[src/rtl/ad9781_spi_cfg_ctrl.sv]
// ad9781_spi_cfg_ctrl
// Walks the AD9781 register look-up table and shifts each 24-bit entry
// ({16-bit address, 8-bit data}) to the DAC over 3-wire SPI (mode 0, MSB
// first), one chip-select frame per entry. Runs once after reset plus a
// power-up delay, and again on every start pulse seen in IDLE.
//
// Ports
//   clk        system clock
//   rst        synchronous active-high reset
//   start      one-cycle request to re-send the whole table (IDLE only)
//   lut_index  table address driven to the LUT, stable for a whole frame
//   lut_data   LUT entry at lut_index (combinational); 24'hFFFFFF ends the table
//   spi_csn    chip select, active low
//   spi_sclk   serial clock, idle low
//   spi_sdio   serial data, changes only at CSN fall or SCLK fall
//   busy       high while a pass is in progress
//   done       level, set after a complete pass, cleared when a new pass starts
//
// state    | meaning
// PWR_WAIT | power-up delay after reset, start ignored
// IDLE     | table sent, waiting for start
// LOAD     | capture lut_data, drop CSN and present bit 23
// SHIFT    | 24 SCLK periods, data shifted out on falling edges
// HOLD     | CSN held low one half-period after the last falling edge
// GAP      | CSN high between frames, then next index or finish
// FINISH   | flag done, return index to 0
module ad9781_spi_cfg_ctrl #(
    parameter int LUT_NUM = 10,
    parameter int CLK_DIV = 4,
    parameter int CS_GAP  = 8,
    parameter int PWR_DLY = 1000
) (
    input  logic        clk,
    input  logic        rst,
    input  logic        start,
    output logic [9:0]  lut_index,
    input  logic [23:0] lut_data,
    output logic        spi_csn,
    output logic        spi_sclk,
    output logic        spi_sdio,
    output logic        busy,
    output logic        done
);

    // One shared cycle counter serves the power-up delay, the SCLK divider,
    // the hold time and the inter-frame gap, so it is sized for the largest.
    localparam int MAX_A   = (PWR_DLY > CLK_DIV) ? PWR_DLY : CLK_DIV;
    localparam int CNT_MAX = (MAX_A > CS_GAP) ? MAX_A : CS_GAP;
    localparam int CNT_W   = $clog2(CNT_MAX + 1);

    localparam logic [CNT_W-1:0] PWR_LAST = CNT_W'(PWR_DLY - 1);
    localparam logic [CNT_W-1:0] DIV_LAST = CNT_W'(CLK_DIV - 1);
    localparam logic [CNT_W-1:0] GAP_LAST = CNT_W'(CS_GAP - 1);
    localparam logic [9:0]       IDX_LAST = 10'(LUT_NUM - 1);

    typedef enum logic [2:0] {
        PWR_WAIT,
        IDLE,
        LOAD,
        SHIFT,
        HOLD,
        GAP,
        FINISH
    } state_t;

    state_t           state, state_d;
    logic [CNT_W-1:0] cnt, cnt_d;
    logic [4:0]       bit_cnt, bit_cnt_d;
    logic [23:0]      sr, sr_d;
    logic [9:0]       lut_index_d;
    logic             csn_d, sclk_d, sdio_d, busy_d, done_d;

    always_ff @(posedge clk) begin
        if (rst) begin
            state     <= PWR_WAIT;
            cnt       <= '0;
            bit_cnt   <= '0;
            sr        <= '0;
            lut_index <= '0;
            spi_csn   <= 1'b1;
            spi_sclk  <= 1'b0;
            spi_sdio  <= 1'b0;
            busy      <= 1'b0;
            done      <= 1'b0;
        end else begin
            state     <= state_d;
            cnt       <= cnt_d;
            bit_cnt   <= bit_cnt_d;
            sr        <= sr_d;
            lut_index <= lut_index_d;
            spi_csn   <= csn_d;
            spi_sclk  <= sclk_d;
            spi_sdio  <= sdio_d;
            busy      <= busy_d;
            done      <= done_d;
        end
    end

    always_comb begin
        state_d     = state;
        cnt_d       = cnt;
        bit_cnt_d   = bit_cnt;
        sr_d        = sr;
        lut_index_d = lut_index;
        csn_d       = spi_csn;
        sclk_d      = spi_sclk;
        sdio_d      = spi_sdio;
        busy_d      = busy;
        done_d      = done;

        case (state)
            PWR_WAIT: begin
                if (cnt == PWR_LAST) begin
                    cnt_d       = '0;
                    lut_index_d = '0;
                    busy_d      = 1'b1;
                    state_d     = LOAD;
                end else begin
                    cnt_d = cnt + 1'b1;
                end
            end
            IDLE: begin
                if (start) begin
                    lut_index_d = '0;
                    busy_d      = 1'b1;
                    done_d      = 1'b0;
                    state_d     = LOAD;
                end
            end
            LOAD: begin
                sr_d = lut_data;
                if (lut_data == 24'hFFFFFF) begin
                    state_d = FINISH;
                end else begin
                    csn_d     = 1'b0;
                    sdio_d    = lut_data[23];
                    cnt_d     = '0;
                    bit_cnt_d = '0;
                    state_d   = SHIFT;
                end
            end
            SHIFT: begin
                if (cnt == DIV_LAST) begin
                    cnt_d = '0;
                    if (!spi_sclk) begin
                        sclk_d = 1'b1;
                    end else begin
                        // Rotate so the next bit sits at [23]; present it now
                        // so it is stable a full half-period before the rise.
                        sclk_d = 1'b0;
                        sr_d   = {sr[22:0], sr[23]};
                        sdio_d = sr[22];
                        if (bit_cnt == 5'd23) begin
                            state_d = HOLD;
                        end else begin
                            bit_cnt_d = bit_cnt + 1'b1;
                        end
                    end
                end else begin
                    cnt_d = cnt + 1'b1;
                end
            end
            HOLD: begin
                if (cnt == DIV_LAST) begin
                    cnt_d   = '0;
                    csn_d   = 1'b1;
                    state_d = GAP;
                end else begin
                    cnt_d = cnt + 1'b1;
                end
            end
            GAP: begin
                if (cnt == GAP_LAST) begin
                    cnt_d = '0;
                    if (lut_index == IDX_LAST) begin
                        state_d = FINISH;
                    end else begin
                        lut_index_d = lut_index + 1'b1;
                        state_d     = LOAD;
                    end
                end else begin
                    cnt_d = cnt + 1'b1;
                end
            end
            FINISH: begin
                done_d      = 1'b1;
                busy_d      = 1'b0;
                lut_index_d = '0;
                state_d     = IDLE;
            end
            default: begin
                state_d = PWR_WAIT;
            end
        endcase
    end

endmodule
[config.mk]
export PLATFORM = asap7
export DESIGN_NAME = ad9781_spi_cfg_ctrl
export DESIGN_NICKNAME = d
export VERILOG_FILES = /design/src/rtl/ad9781_spi_cfg_ctrl.sv
export SDC_FILE = /design/constraint.sdc
export NUM_CORES = 1
export LEC_CHECK = 0
export BUFFER_PORTS_ARGS = -buffer_cell BUFx2_ASAP7_75t_R
export CAP_MARGIN = 15
export CORE_MARGIN = 1
export CORE_UTILIZATION = 60
export CORNER = BC
export CTS_CLUSTER_SIZE = 8
export DETAILED_ROUTE_END_ITERATION = 8
export HOLD_SLACK_MARGIN = 3.0
export PLACE_DENSITY = 0.83
export SLEW_MARGIN = 20
export SYNTH_ARGS = -nofsm -noshare
export SYNTH_HDL_FRONTEND = slang
export SYNTH_SLANG_ARGS = --single-unit
export TNS_END_PERCENT = 10
[constraint.sdc]
# times in ps, capacitances in fF
create_clock -name clk -period 475 [get_ports clk]
set_clock_uncertainty 20 [all_clocks]
set_input_delay 118.75 -clock clk [delete_from_list [all_inputs] [get_ports clk]]
set_output_delay 118.75 -clock clk [all_outputs]
set_load 1 [all_outputs]
Yosys cells after proc, flatten, opt, wreduce, memory -nomap -nowiden --
Index checks and enable logic that the tools add are counted.
Cells by class: add/subtract/negate cells 3, multiplexer cells 41, eq/ne operators 22, reductions and logical operators 18
Operators by type and width (count):
- $mux 10 | 8
- $pmux 10 s4 | 2
- $mux 24 | 2
- $pmux 24 s2 | 1
- $mux 3 | 9
- $eq 24x24->1 const B | 1
- $pmux 3 s7 | 1
- $add 10x1->10 const B | 2
- $mux 5 | 4
- $ne 2x2->1 const B | 10
- $eq 10x10->1 const B | 1
- $eq 10x2->1 const B | 1
- $eq 10x3->1 const B | 1
- $eq 10x4->1 const B | 1
- $pmux 5 s2 | 1
- $reduce_and 5->1 | 2
- $eq 3x3->1 const B | 3
- $mux 1 | 9
- $reduce_and 3->1 | 3
- $reduce_bool 4->1 | 2
- $reduce_and 7->1 | 1
- $eq 3x2->1 const B | 2
- $pmux 1 s2 | 3
- $reduce_and 2->1 | 3
- other kinds (9) | 11
Storage, ports and cells: bits of input ports 27, logic and storage cells 94, register bits after elaboration 57

Depth between registers and ports, before layout --
Gate-level depths: netlist of the first run.
depth in word-level cells 5, depth in mapped cells 8

Worst setup path after synthesis of the first run --
OpenSTA, ideal clock, no wires.
path type input-to-reg, from in lut_data[11], to reg cnt[0], path buffers 1, arrival time 287.8 ps, data required time 439.7 ps, cell stages on the path 7, path slack 151.8 ps, cell sequence AND4x1 -> AND5x1 -> AND5x2 -> BUFx3 -> NOR2x1 -> OAI21x1 -> AND3x1
On the way: word-level cells in the longest chain between the ends 3
RTL lines:
- start: declaration | line 37 | input logic [23:0] lut_data,
- $eq 24x24->1 | line 132 | if (lut_data == 24'hFFFFFF) begin
- $ne 2x2->1 (no line)
- $reduce_and 2->1 (no line)
- end signal: assignment | line 87 | cnt <= cnt_d;
- end: declaration | line 67 | logic [CNT_W-1:0] cnt, cnt_d;
No other way between the ends. A chain may end at the register's enable or synchronous reset.

Worst setup path in the final report of the first run --
from reg state[2], to reg bit_cnt[3]
On the way: word-level cells in the longest chain between the ends 3, elaborated cells on any way between the ends 9
RTL lines:
- start: declaration | line 66 | state_t state, state_d;
- start signal: assignment | line 86 | state <= state_d;
- $eq 3x2->1 | line 111 | case (state)
- $ne 2x2->1 (no line) / $reduce_bool 2->1 (equally long branches)
- $reduce_and 5->1 (no line)
- end signal: assignment | line 88 | bit_cnt <= bit_cnt_d;
- end: declaration | line 68 | logic [4:0] bit_cnt, bit_cnt_d;
Parallel ways exist; a longest one is shown, timed or not.

==> results_dict.tcl, run 1 <==
set metrics [dict create \
    firstDrtPassIters 4 \
    post-route-min-period_ps 334 \
    drt_wl_total_um 828 \
    die_y_um 11.0 \
    ys_top_cells_by_count "57 x DFFHQNx1, 41 x NAND2x1, 29 x AO21x1, 27 x OA211x2, 24 x INVx1" \
    synthToLayoutAreaGrowth_pct 9.81 \
    cpMostUsedCell "OR3x1" \
    tns_ps 0 \
    hpwl_um 591 \
    clock-sinks 57 \
    hold_buffers 0 \
    max_freq_ghz 3.00 \
    seqCellArea_sq_um 16.6 \
    m3_length_um 403 \
    drt_iter0_markers 101 \
    cts_root_buffer "BUFx2" \
    hold_viol 0 \
    rows 32 \
    die_w_um 11.0 \
    min-delay-start "sr[23]$_SDFFE_PP0P_" \
    nFillCells 417 \
    htreeDepth 3 \
    ctsResizeCount 0 \
    yosys_warnings 1 \
    gp_congestion 0.539 \
    ios 42 \
    ys_types 39 \
    cts_buffers 9 \
    clk_latency_ps 44 \
    wl_m4_um 74 \
    cp.arrival_ps 345 \
    drive_gt1_share_pct 33.1 \
    start_util_pct 62.7 \
    grt_pass1_wl_um 1410 \
    ant_nets 0 \
    multi_input_area_sq_um 28.7 \
    status "complete, no violations" \
    yosys.area.top_type_share_pct 34.4 \
    final_cells 466 \
    rsz0062_at_grt "false" \
    route.detailed.drc 0 \
    yosys.area.top_type "DFFHQNx1" \
    io_buffers 41 \
    worstMarginPinSlew_ps 193 \
    required_ps 486 \
    grt_max_degree 33 \
    max_stage_delay_ps 92 \
    num_vias 3459 \
    yosys.area_share.simple_pct 28.1 \
    postSynthCellCount 367 \
    ys_async_sr_fraction_pct 0 \
    vdd_drop_max_v 0.00300 \
    gr-usage-all-layers_pct 8.66 \
    synth_comb_area_leader "compound AO/OA/AOI/OAI gates" \
    syn-mean-instance-area_sq_um 0.132 \
    cp_max_fo 32 \
    power_leakage_nw 31.1 \
    grt-ovfl-total 0 \
    grt_pass1_vias 3239 \
    min_period_over_period_pct 70.2 \
    synthAdderAreaFrac_pct 0 \
    antenna_cells 0 \
    critPathKind "flop to flop" \
    wl_m2_um 334 \
    power.density_mw_per_mm2 12200 \
    syn_nets 394 \
    cap_violations 0 \
    ys_seq_area_share_pct 34.4 \
    synth_area_leaders "DFFHQNx1 34%, AOI211x1 8.3%, NAND2x1 7.4%" \
    ys_seq_elements 57 \
    design.core.area_sq_um 77.0 \
    setup-violations-final 0 \
    viasPerCell 7.42 \
    syn_area_sq_um 48.3 \
    clk_pin_slew_ps 21 \
    end_kind "flop" \
    synth.most_common_cell "DFFHQNx1" \
    final_nets 425 \
    synth-xor-area-share_pct 1.33 \
    startpoint_type "flop" \
    hp-class "flop to flop" \
    post-cts-setup-buffers 0 \
    wl_per_cell_um 1.78 \
    slew_violations 0 \
    slowest_stage "OR3x1" \
    cts_tree "done" \
    worstReg2RegStart "state[2]$_SDFFE_PP0P_" \
    crit_path_start "state[2]$_SDFFE_PP0P_" \
    synth_flop_cell "DFFHQNx1" \
    clock_path_buffers 2 \
    maxSlewHeadroom_pct 39.8 \
    whs_ps 16.5 \
    die_area_sq_um 120 \
    cp_cell_sequence "INVx1 > OR3x1 > NOR2x1 > OR3x1 > OR4x1 > AOI21x1" \
    numPlacedInstances 451 \
    highest_layer "M5" \
    synth_compound_area_share_pct 30.0 \
]
flip-flops by register name (all words and copies together) (netlist names), 3 cells and up:
signal     cells
bit_cnt        5
cnt           10
lut_index     10
sr            24
state          3
final cells by class:
cell class | count | area share [%]
multi-input cells | 261 | 54.1
flip-flops and latches | 57 | 31.3
repair buffers | 44 | 6.24
well taps | 64 | 3.52
clock buffers | 14 | 2.56
inverters | 25 | 2.09
clock inverters | 1 | 0.137
per-stage QoR:
stage          utilization [%]  cell area [sq um]  power, mW  setup slack [ps]
3_5_place_dp              67.0               51.6      0.527               127
3_3_place_gp              67.0               51.6      0.526               130
2_1_floorplan                -               48.3      0.505               152
6_report                  68.9               53.0      0.647               141
4_1_cts                   68.9               53.0      0.648               143
5_1_grt                   68.9               53.0      0.669               131
power by group:
part / total, mW / internal [mW] / switching, mW / leakage (nW)
Sequential: 0.293 / 0.253 / 0.0398 / 9.30
Combinational: 0.227 / 0.103 / 0.124 / 20.8
Clock: 0.127 / 0.0603 / 0.0664 / 1.02
Total: 0.647 / 0.417 / 0.231 / 31.1
layer usage:
layer,global-route usage [%],vias to the layer above
M1,-,1411
M2,19.7,1860
M3,16.8,165
M4,3.24,23
M5,2.37,0
M6,0,0
M7,0,-
critical path: cells and delay by family, from the launching register on:
kind	cells	cell delay, ps
simple gates	4	187
flops	1	64
buf+inv	1	36
compound gates	1	10
cell families after synthesis:
kind of cell	Yosys count
flip-flops	57
AND/OR/NAND/NOR	140
buffers and inverters	49
AO/OA/AOI/OAI	117
XOR/XNOR	4
placed cells by master (no fill, tap or decap), types with 12 or more instances in the layout:
master | synthesis | final
AND3x1 | 15 | 15
INVx1 | 24 | 24
AND2x2 | 12 | 12
BUFx2 | 21 | 50
OA211x2 | 27 | 27
AOI211x1 | 23 | 23
AOI21x1 | 19 | 19
DFFHQNx1 | 57 | 57
NAND2x1 | 41 | 41
OR3x1 | 14 | 14
AO21x1 | 29 | 29
path summary, 6_finish.rpt:
kind	to	slack, ps	cells after the start
hold reg to reg	sr[23]$_SDFFE_PP0P_	16	1
hold / removal	sr[23]$_SDFFE_PP0P_	16	1
setup / recovery	bit_cnt[3]$_SDFFE_PP0P_	141	6
setup reg to reg	bit_cnt[3]$_SDFFE_PP0P_	141	6
No activity file was read; power rests on OpenSTA's default activity.
==> run 2, diff against run 1 <==
Settings changed: CORE_UTILIZATION 60 to 53, PLACE_DENSITY 0.83 to 0.78.
Clock period 475 ps to 275 ps, I/O delays scaled along.
==> results_dict.tcl, run 2 (synthesis results as in run 1) <==
set metrics [dict create \
    clock-sinks 57 \
    ant_nets 0 \
    end_kind "flop" \
    hold_viol 0 \
    clk_latency_ps 45 \
    max_freq_ghz 3.84 \
    place_area_sq_um 54.2 \
    die_y_um 11.5 \
    wl_per_cell_um 1.75 \
    hpwl_um 648 \
    synthToLayoutAreaGrowth_pct 15.3 \
    ios 42 \
    viasPerCell 7.20 \
    tns_ps 0 \
    cp.arrival_ps 275 \
    cts_root_buffer "BUFx2" \
    worstMarginPinSlew_ps 86.3 \
    drt_wl_total_um 871 \
    drt_iter0_markers 79 \
    power_leakage_nw 33.9 \
    fin_ws_ps 14.7 \
    cts_tree "done" \
    setup-violations-final 0 \
    firstDrtPassIters 4 \
    route.detailed.drc 0 \
    drive_gt1_share_pct 37.3 \
    finalPower_mw 1.17 \
    clk_pin_slew_ps 22 \
    ctsResizeCount 0 \
    vdd_drop_max_v 0.00552 \
    hold_buffers 0 \
    num_vias 3594 \
    final_common_cell "DFFHQNx1" \
    final_cell_mix "57 x DFFHQNx1, 51 x BUFx2, 41 x NAND2x1" \
    pre_cts_slack_ps -4.59 \
    grt-ovfl-total 0 \
    hp-class "flop to flop" \
    final_nets 452 \
    grt_max_degree 52 \
    fin_area_sq_um 55.7 \
    top_regs "sr (24), cnt (10), lut_index (10)" \
    min_period_over_period_pct 94.7 \
    design.core.area_sq_um 89.8 \
    grt_pass1_wl_um 1470 \
    status "complete, no violations" \
    slew_violations 0 \
    htreeDepth 3 \
    startpoint_type "flop" \
    rows 35 \
    top_register "sr" \
    clock_path_buffers 2 \
    cp_max_fo 9 \
    grt_pass1_vias 3394 \
    cts_buffers 9 \
    post-cts-setup-buffers 0 \
    gp_congestion 0.560 \
    numPlacedInstances 484 \
    antenna_cells 0 \
    die_area_sq_um 133 \
    required_ps 290 \
    post-route-min-period_ps 260 \
    io_buffers 41 \
    critPathKind "flop to flop" \
    power.density_mw_per_mm2 20900 \
    cap_violations 0 \
    die_w_um 11.5 \
    start_util_pct 53.8 \
    largest_reg_flops 24 \
    gr-usage-all-layers_pct 8.20 \
    rsz0062_at_grt "false" \
    maxSlewHeadroom_pct 73.0 \
    final_cells 499 \
]
run 2: changes by cell type in the layout (fill, tap and decap cells not counted):
cell	before	now
BUFx3	2	28
BUFx6f	1	2
BUFx4f	4	2
BUFx2	50	51
BUFx12	1	2
run 2: metal layers:
| layer | global-route usage (%) | wire, um |
|---|---|---|
| M4 | 3.00 | 67 |
| M5 | 2.59 | 20 |
| M7 | 0 | 0 |
| M2 | 18.1 | 343 |
| M6 | 0 | 0 |
| M3 | 16.3 | 439 |
run 2: critical path, cell delays in order, from the launching register on:
cell and delay, ps:
DFFHQNx1 48, OR4x1 34, OR5x1 37, AO32x2 35
AO21x2 29, OR5x1 36, AOI21x1 9
run 2: worst paths after layout:
kind                         startpoint                         to  slack [ps]  cells after the start
setup / recovery    cnt[7]$_SDFFE_PP0P_  lut_index[2]$_SDFFE_PP0P_          15                      6
hold / removal    spi_sdio$_SDFFE_PP0P_      spi_sdio$_SDFFE_PP0P_          17                      1
setup reg to reg    cnt[7]$_SDFFE_PP0P_  lut_index[2]$_SDFFE_PP0P_          15                      6
hold reg to reg   spi_sdio$_SDFFE_PP0P_      spi_sdio$_SDFFE_PP0P_          17                      1
run 2: metrics by stage:
step	hold slack [ps]	utilization, %
2_1_floorplan	14.4	-
3_3_place_gp	15.3	60.3
3_5_place_dp	15.6	60.3
4_1_cts	16.3	62.0
5_1_grt	16.8	62.0
6_report	16.7	62.0
run 2: final cells by class:
| class | instances | area, sq um |
|---|---|---|
| fillers | 491 | 34.1 |
| multi-input cells | 261 | 28.7 |
| flip-flops and latches | 57 | 16.6 |
| repair buffers | 71 | 5.73 |
| well taps | 70 | 2.04 |
| clock buffers | 14 | 1.43 |
| inverters | 25 | 1.11 |
| clock inverters | 1 | 0.0729 |
run 2: report_power, final:
| group | internal (mW) | switching, mW | total (mW) |
|---|---|---|---|
| Clock | 0.116 | 0.118 | 0.234 |
| Combinational | 0.202 | 0.244 | 0.446 |
| Sequential | 0.438 | 0.0479 | 0.485 |
| Total | 0.755 | 0.411 | 1.17 |
==> run 3, diff against run 2 <==
Settings changed: CELL_PAD_IN_SITES_DETAIL_PLACEMENT set to 0, CELL_PAD_IN_SITES_GLOBAL_PLACEMENT set to 2, CORE_UTILIZATION 53 to 35, PLACE_DENSITY 0.78 to 0.77.
==> results_dict.tcl, run 3 (synthesis results as in run 1) <==
set metrics [dict create \
    status "complete, no violations" \
    m3_length_um 446 \
    wl_per_cell_um 1.80 \
    final_common_cell "DFFHQNx1" \
    timing.rr.end "lut_index[5]$_SDFFE_PP0P_" \
    htreeDepth 3 \
    start_util_pct 35.5 \
    drt_wl_total_um 936 \
    cp_top_family "simple AND/OR/NAND/NOR gates" \
    wl_m2_um 404 \
    fin_area_sq_um 56.5 \
    design.core.area_sq_um 136 \
    gp_congestion 0.537 \
    vdd_drop_max_v 0.00443 \
    ctsResizeCount 0 \
    clk_latency_ps 45 \
    antenna_cells 0 \
    post-route-min-period_ps 257 \
    numPlacedInstances 505 \
    rows 43 \
    max_stage_delay_ps 43 \
    slew_violations 0 \
    cp_cell_sequence "OR4x1 > OR5x1 > AO32x2 > AO21x2 > OR5x1 > AOI21x1" \
    gr-usage-all-layers_pct 6.26 \
    worstReg2RegStart "cnt[8]$_SDFFE_PP0P_" \
    tns_ps 0 \
    fin_ws_ps 18.1 \
    viasPerCell 6.84 \
    die_w_um 13.7 \
    min_path_cells 1 \
    top_regs "sr (24), cnt (10), lut_index (10)" \
    hp-class "flop to flop" \
    cp.arrival_ps 271 \
    final_cells 519 \
    grt_max_degree 25 \
    clk_pin_slew_ps 14 \
    slowest_stage "DFFHQNx1" \
    holdPathEnd "sr[23]$_SDFFE_PP0P_" \
    grt_pass1_vias 3510 \
    cap_violations 0 \
    critPathKind "flop to flop" \
    end_kind "flop" \
    top_register "sr" \
    ff2ff_setup_slack_ps 18 \
    ios 42 \
    finalPower_mw 1.16 \
    wl_m4_um 54 \
    cts_root_buffer "BUFx4" \
    hold_viol 0 \
    clock_path_buffers 2 \
    worstMarginPinSlew_ps 95.9 \
    die_y_um 13.7 \
    startpoint_type "flop" \
    synthToLayoutAreaGrowth_pct 17.1 \
    route.detailed.drc 0 \
    clock-sinks 57 \
    utilization_pct 41.5 \
    post-cts-setup-buffers 0 \
    place_area_sq_um 55.2 \
    die_area_sq_um 189 \
    final_cell_mix "57 x DFFHQNx1, 44 x BUFx2, 41 x NAND2x1" \
    required_ps 290 \
    cp_max_fo 9 \
    whs_ps 16.4 \
    power.density_mw_per_mm2 20500 \
    cp_num_buf_inv 0 \
    drive_gt1_share_pct 37.9 \
    min_period_over_period_pct 93.4 \
    hpwl_um 699 \
    max_freq_ghz 3.89 \
    hold_buffers 0 \
    num_vias 3552 \
    grt_pass1_wl_um 1570 \
    grt-ovfl-total 0 \
    final_nets 457 \
    min-delay-start "sr[23]$_SDFFE_PP0P_" \
    io_buffers 41 \
    cts_buffers 9 \
    maxSlewHeadroom_pct 70.0 \
    rsz0062_at_grt "false" \
    ant_nets 0 \
    setup-violations-final 0 \
    r2r_cells 6 \
    drt_iter0_markers 71 \
    cpMostUsedCell "OR5x1" \
    firstDrtPassIters 3 \
    cts_tree "done" \
    pre_cts_slack_ps -3.35 \
    largest_reg_flops 24 \
    power_leakage_nw 34.6 \
]
[run 3: cell count changes in the layout (fill, tap and decap cells not counted), sizes merged]
cell | previous run | this run
INV | 26 | 25
BUF | 85 | 90
[run 3: area by class of cell]
type | count | area [sq um]
clock buffers | 14 | 1.37
fillers | 699 | 79.5
inverters | 25 | 1.11
multi-input cells | 261 | 28.7
flip-flops and latches | 57 | 16.6
well taps | 86 | 2.51
repair buffers | 76 | 6.23
[run 3: where the power goes]
part	leakage, nW	switching, mW	total (mW)	internal (mW)
registers	9.30	0.0486	0.489	0.440
clock network	0.989	0.109	0.218	0.109
logic	24.3	0.247	0.454	0.207
[run 3: worst max-delay path by stage]
| stage | slack [ps] | to | depth (start not counted) | from |
|---|---|---|---|---|
| 2_1_floorplan | 2 | cnt[0]$_SDFFE_PP0P_ | 7 | lut_data[11] |
| 3_3_place_gp | -2 | cnt[5]$_SDFFE_PP0P_ | 8 | lut_data[11] |
| 3_5_place_dp | -3 | cnt[5]$_SDFFE_PP0P_ | 8 | lut_data[11] |
| 4_1_cts | 18 | lut_index[5]$_SDFFE_PP0P_ | 6 | cnt[8]$_SDFFE_PP0P_ |
| 5_1_grt | 9 | sr[14]$_SDFFE_PP0P_ | 6 | cnt[6]$_SDFFE_PP0P_ |
| 6_report | 18 | lut_index[5]$_SDFFE_PP0P_ | 6 | cnt[8]$_SDFFE_PP0P_ |
[run 3: metal layers]
| layer | vias up | track usage, % | share of wire (%) |
|---|---|---|---|
| M1 | 1474 | - | - |
| M2 | 1941 | 13.9 | 43 |
| M3 | 108 | 12.0 | 48 |
| M4 | 29 | 2.85 | 5.8 |
| M5 | 0 | 1.98 | 3.3 |
| M6 | 0 | 0 | 0 |
| M7 | - | 0 | 0 |
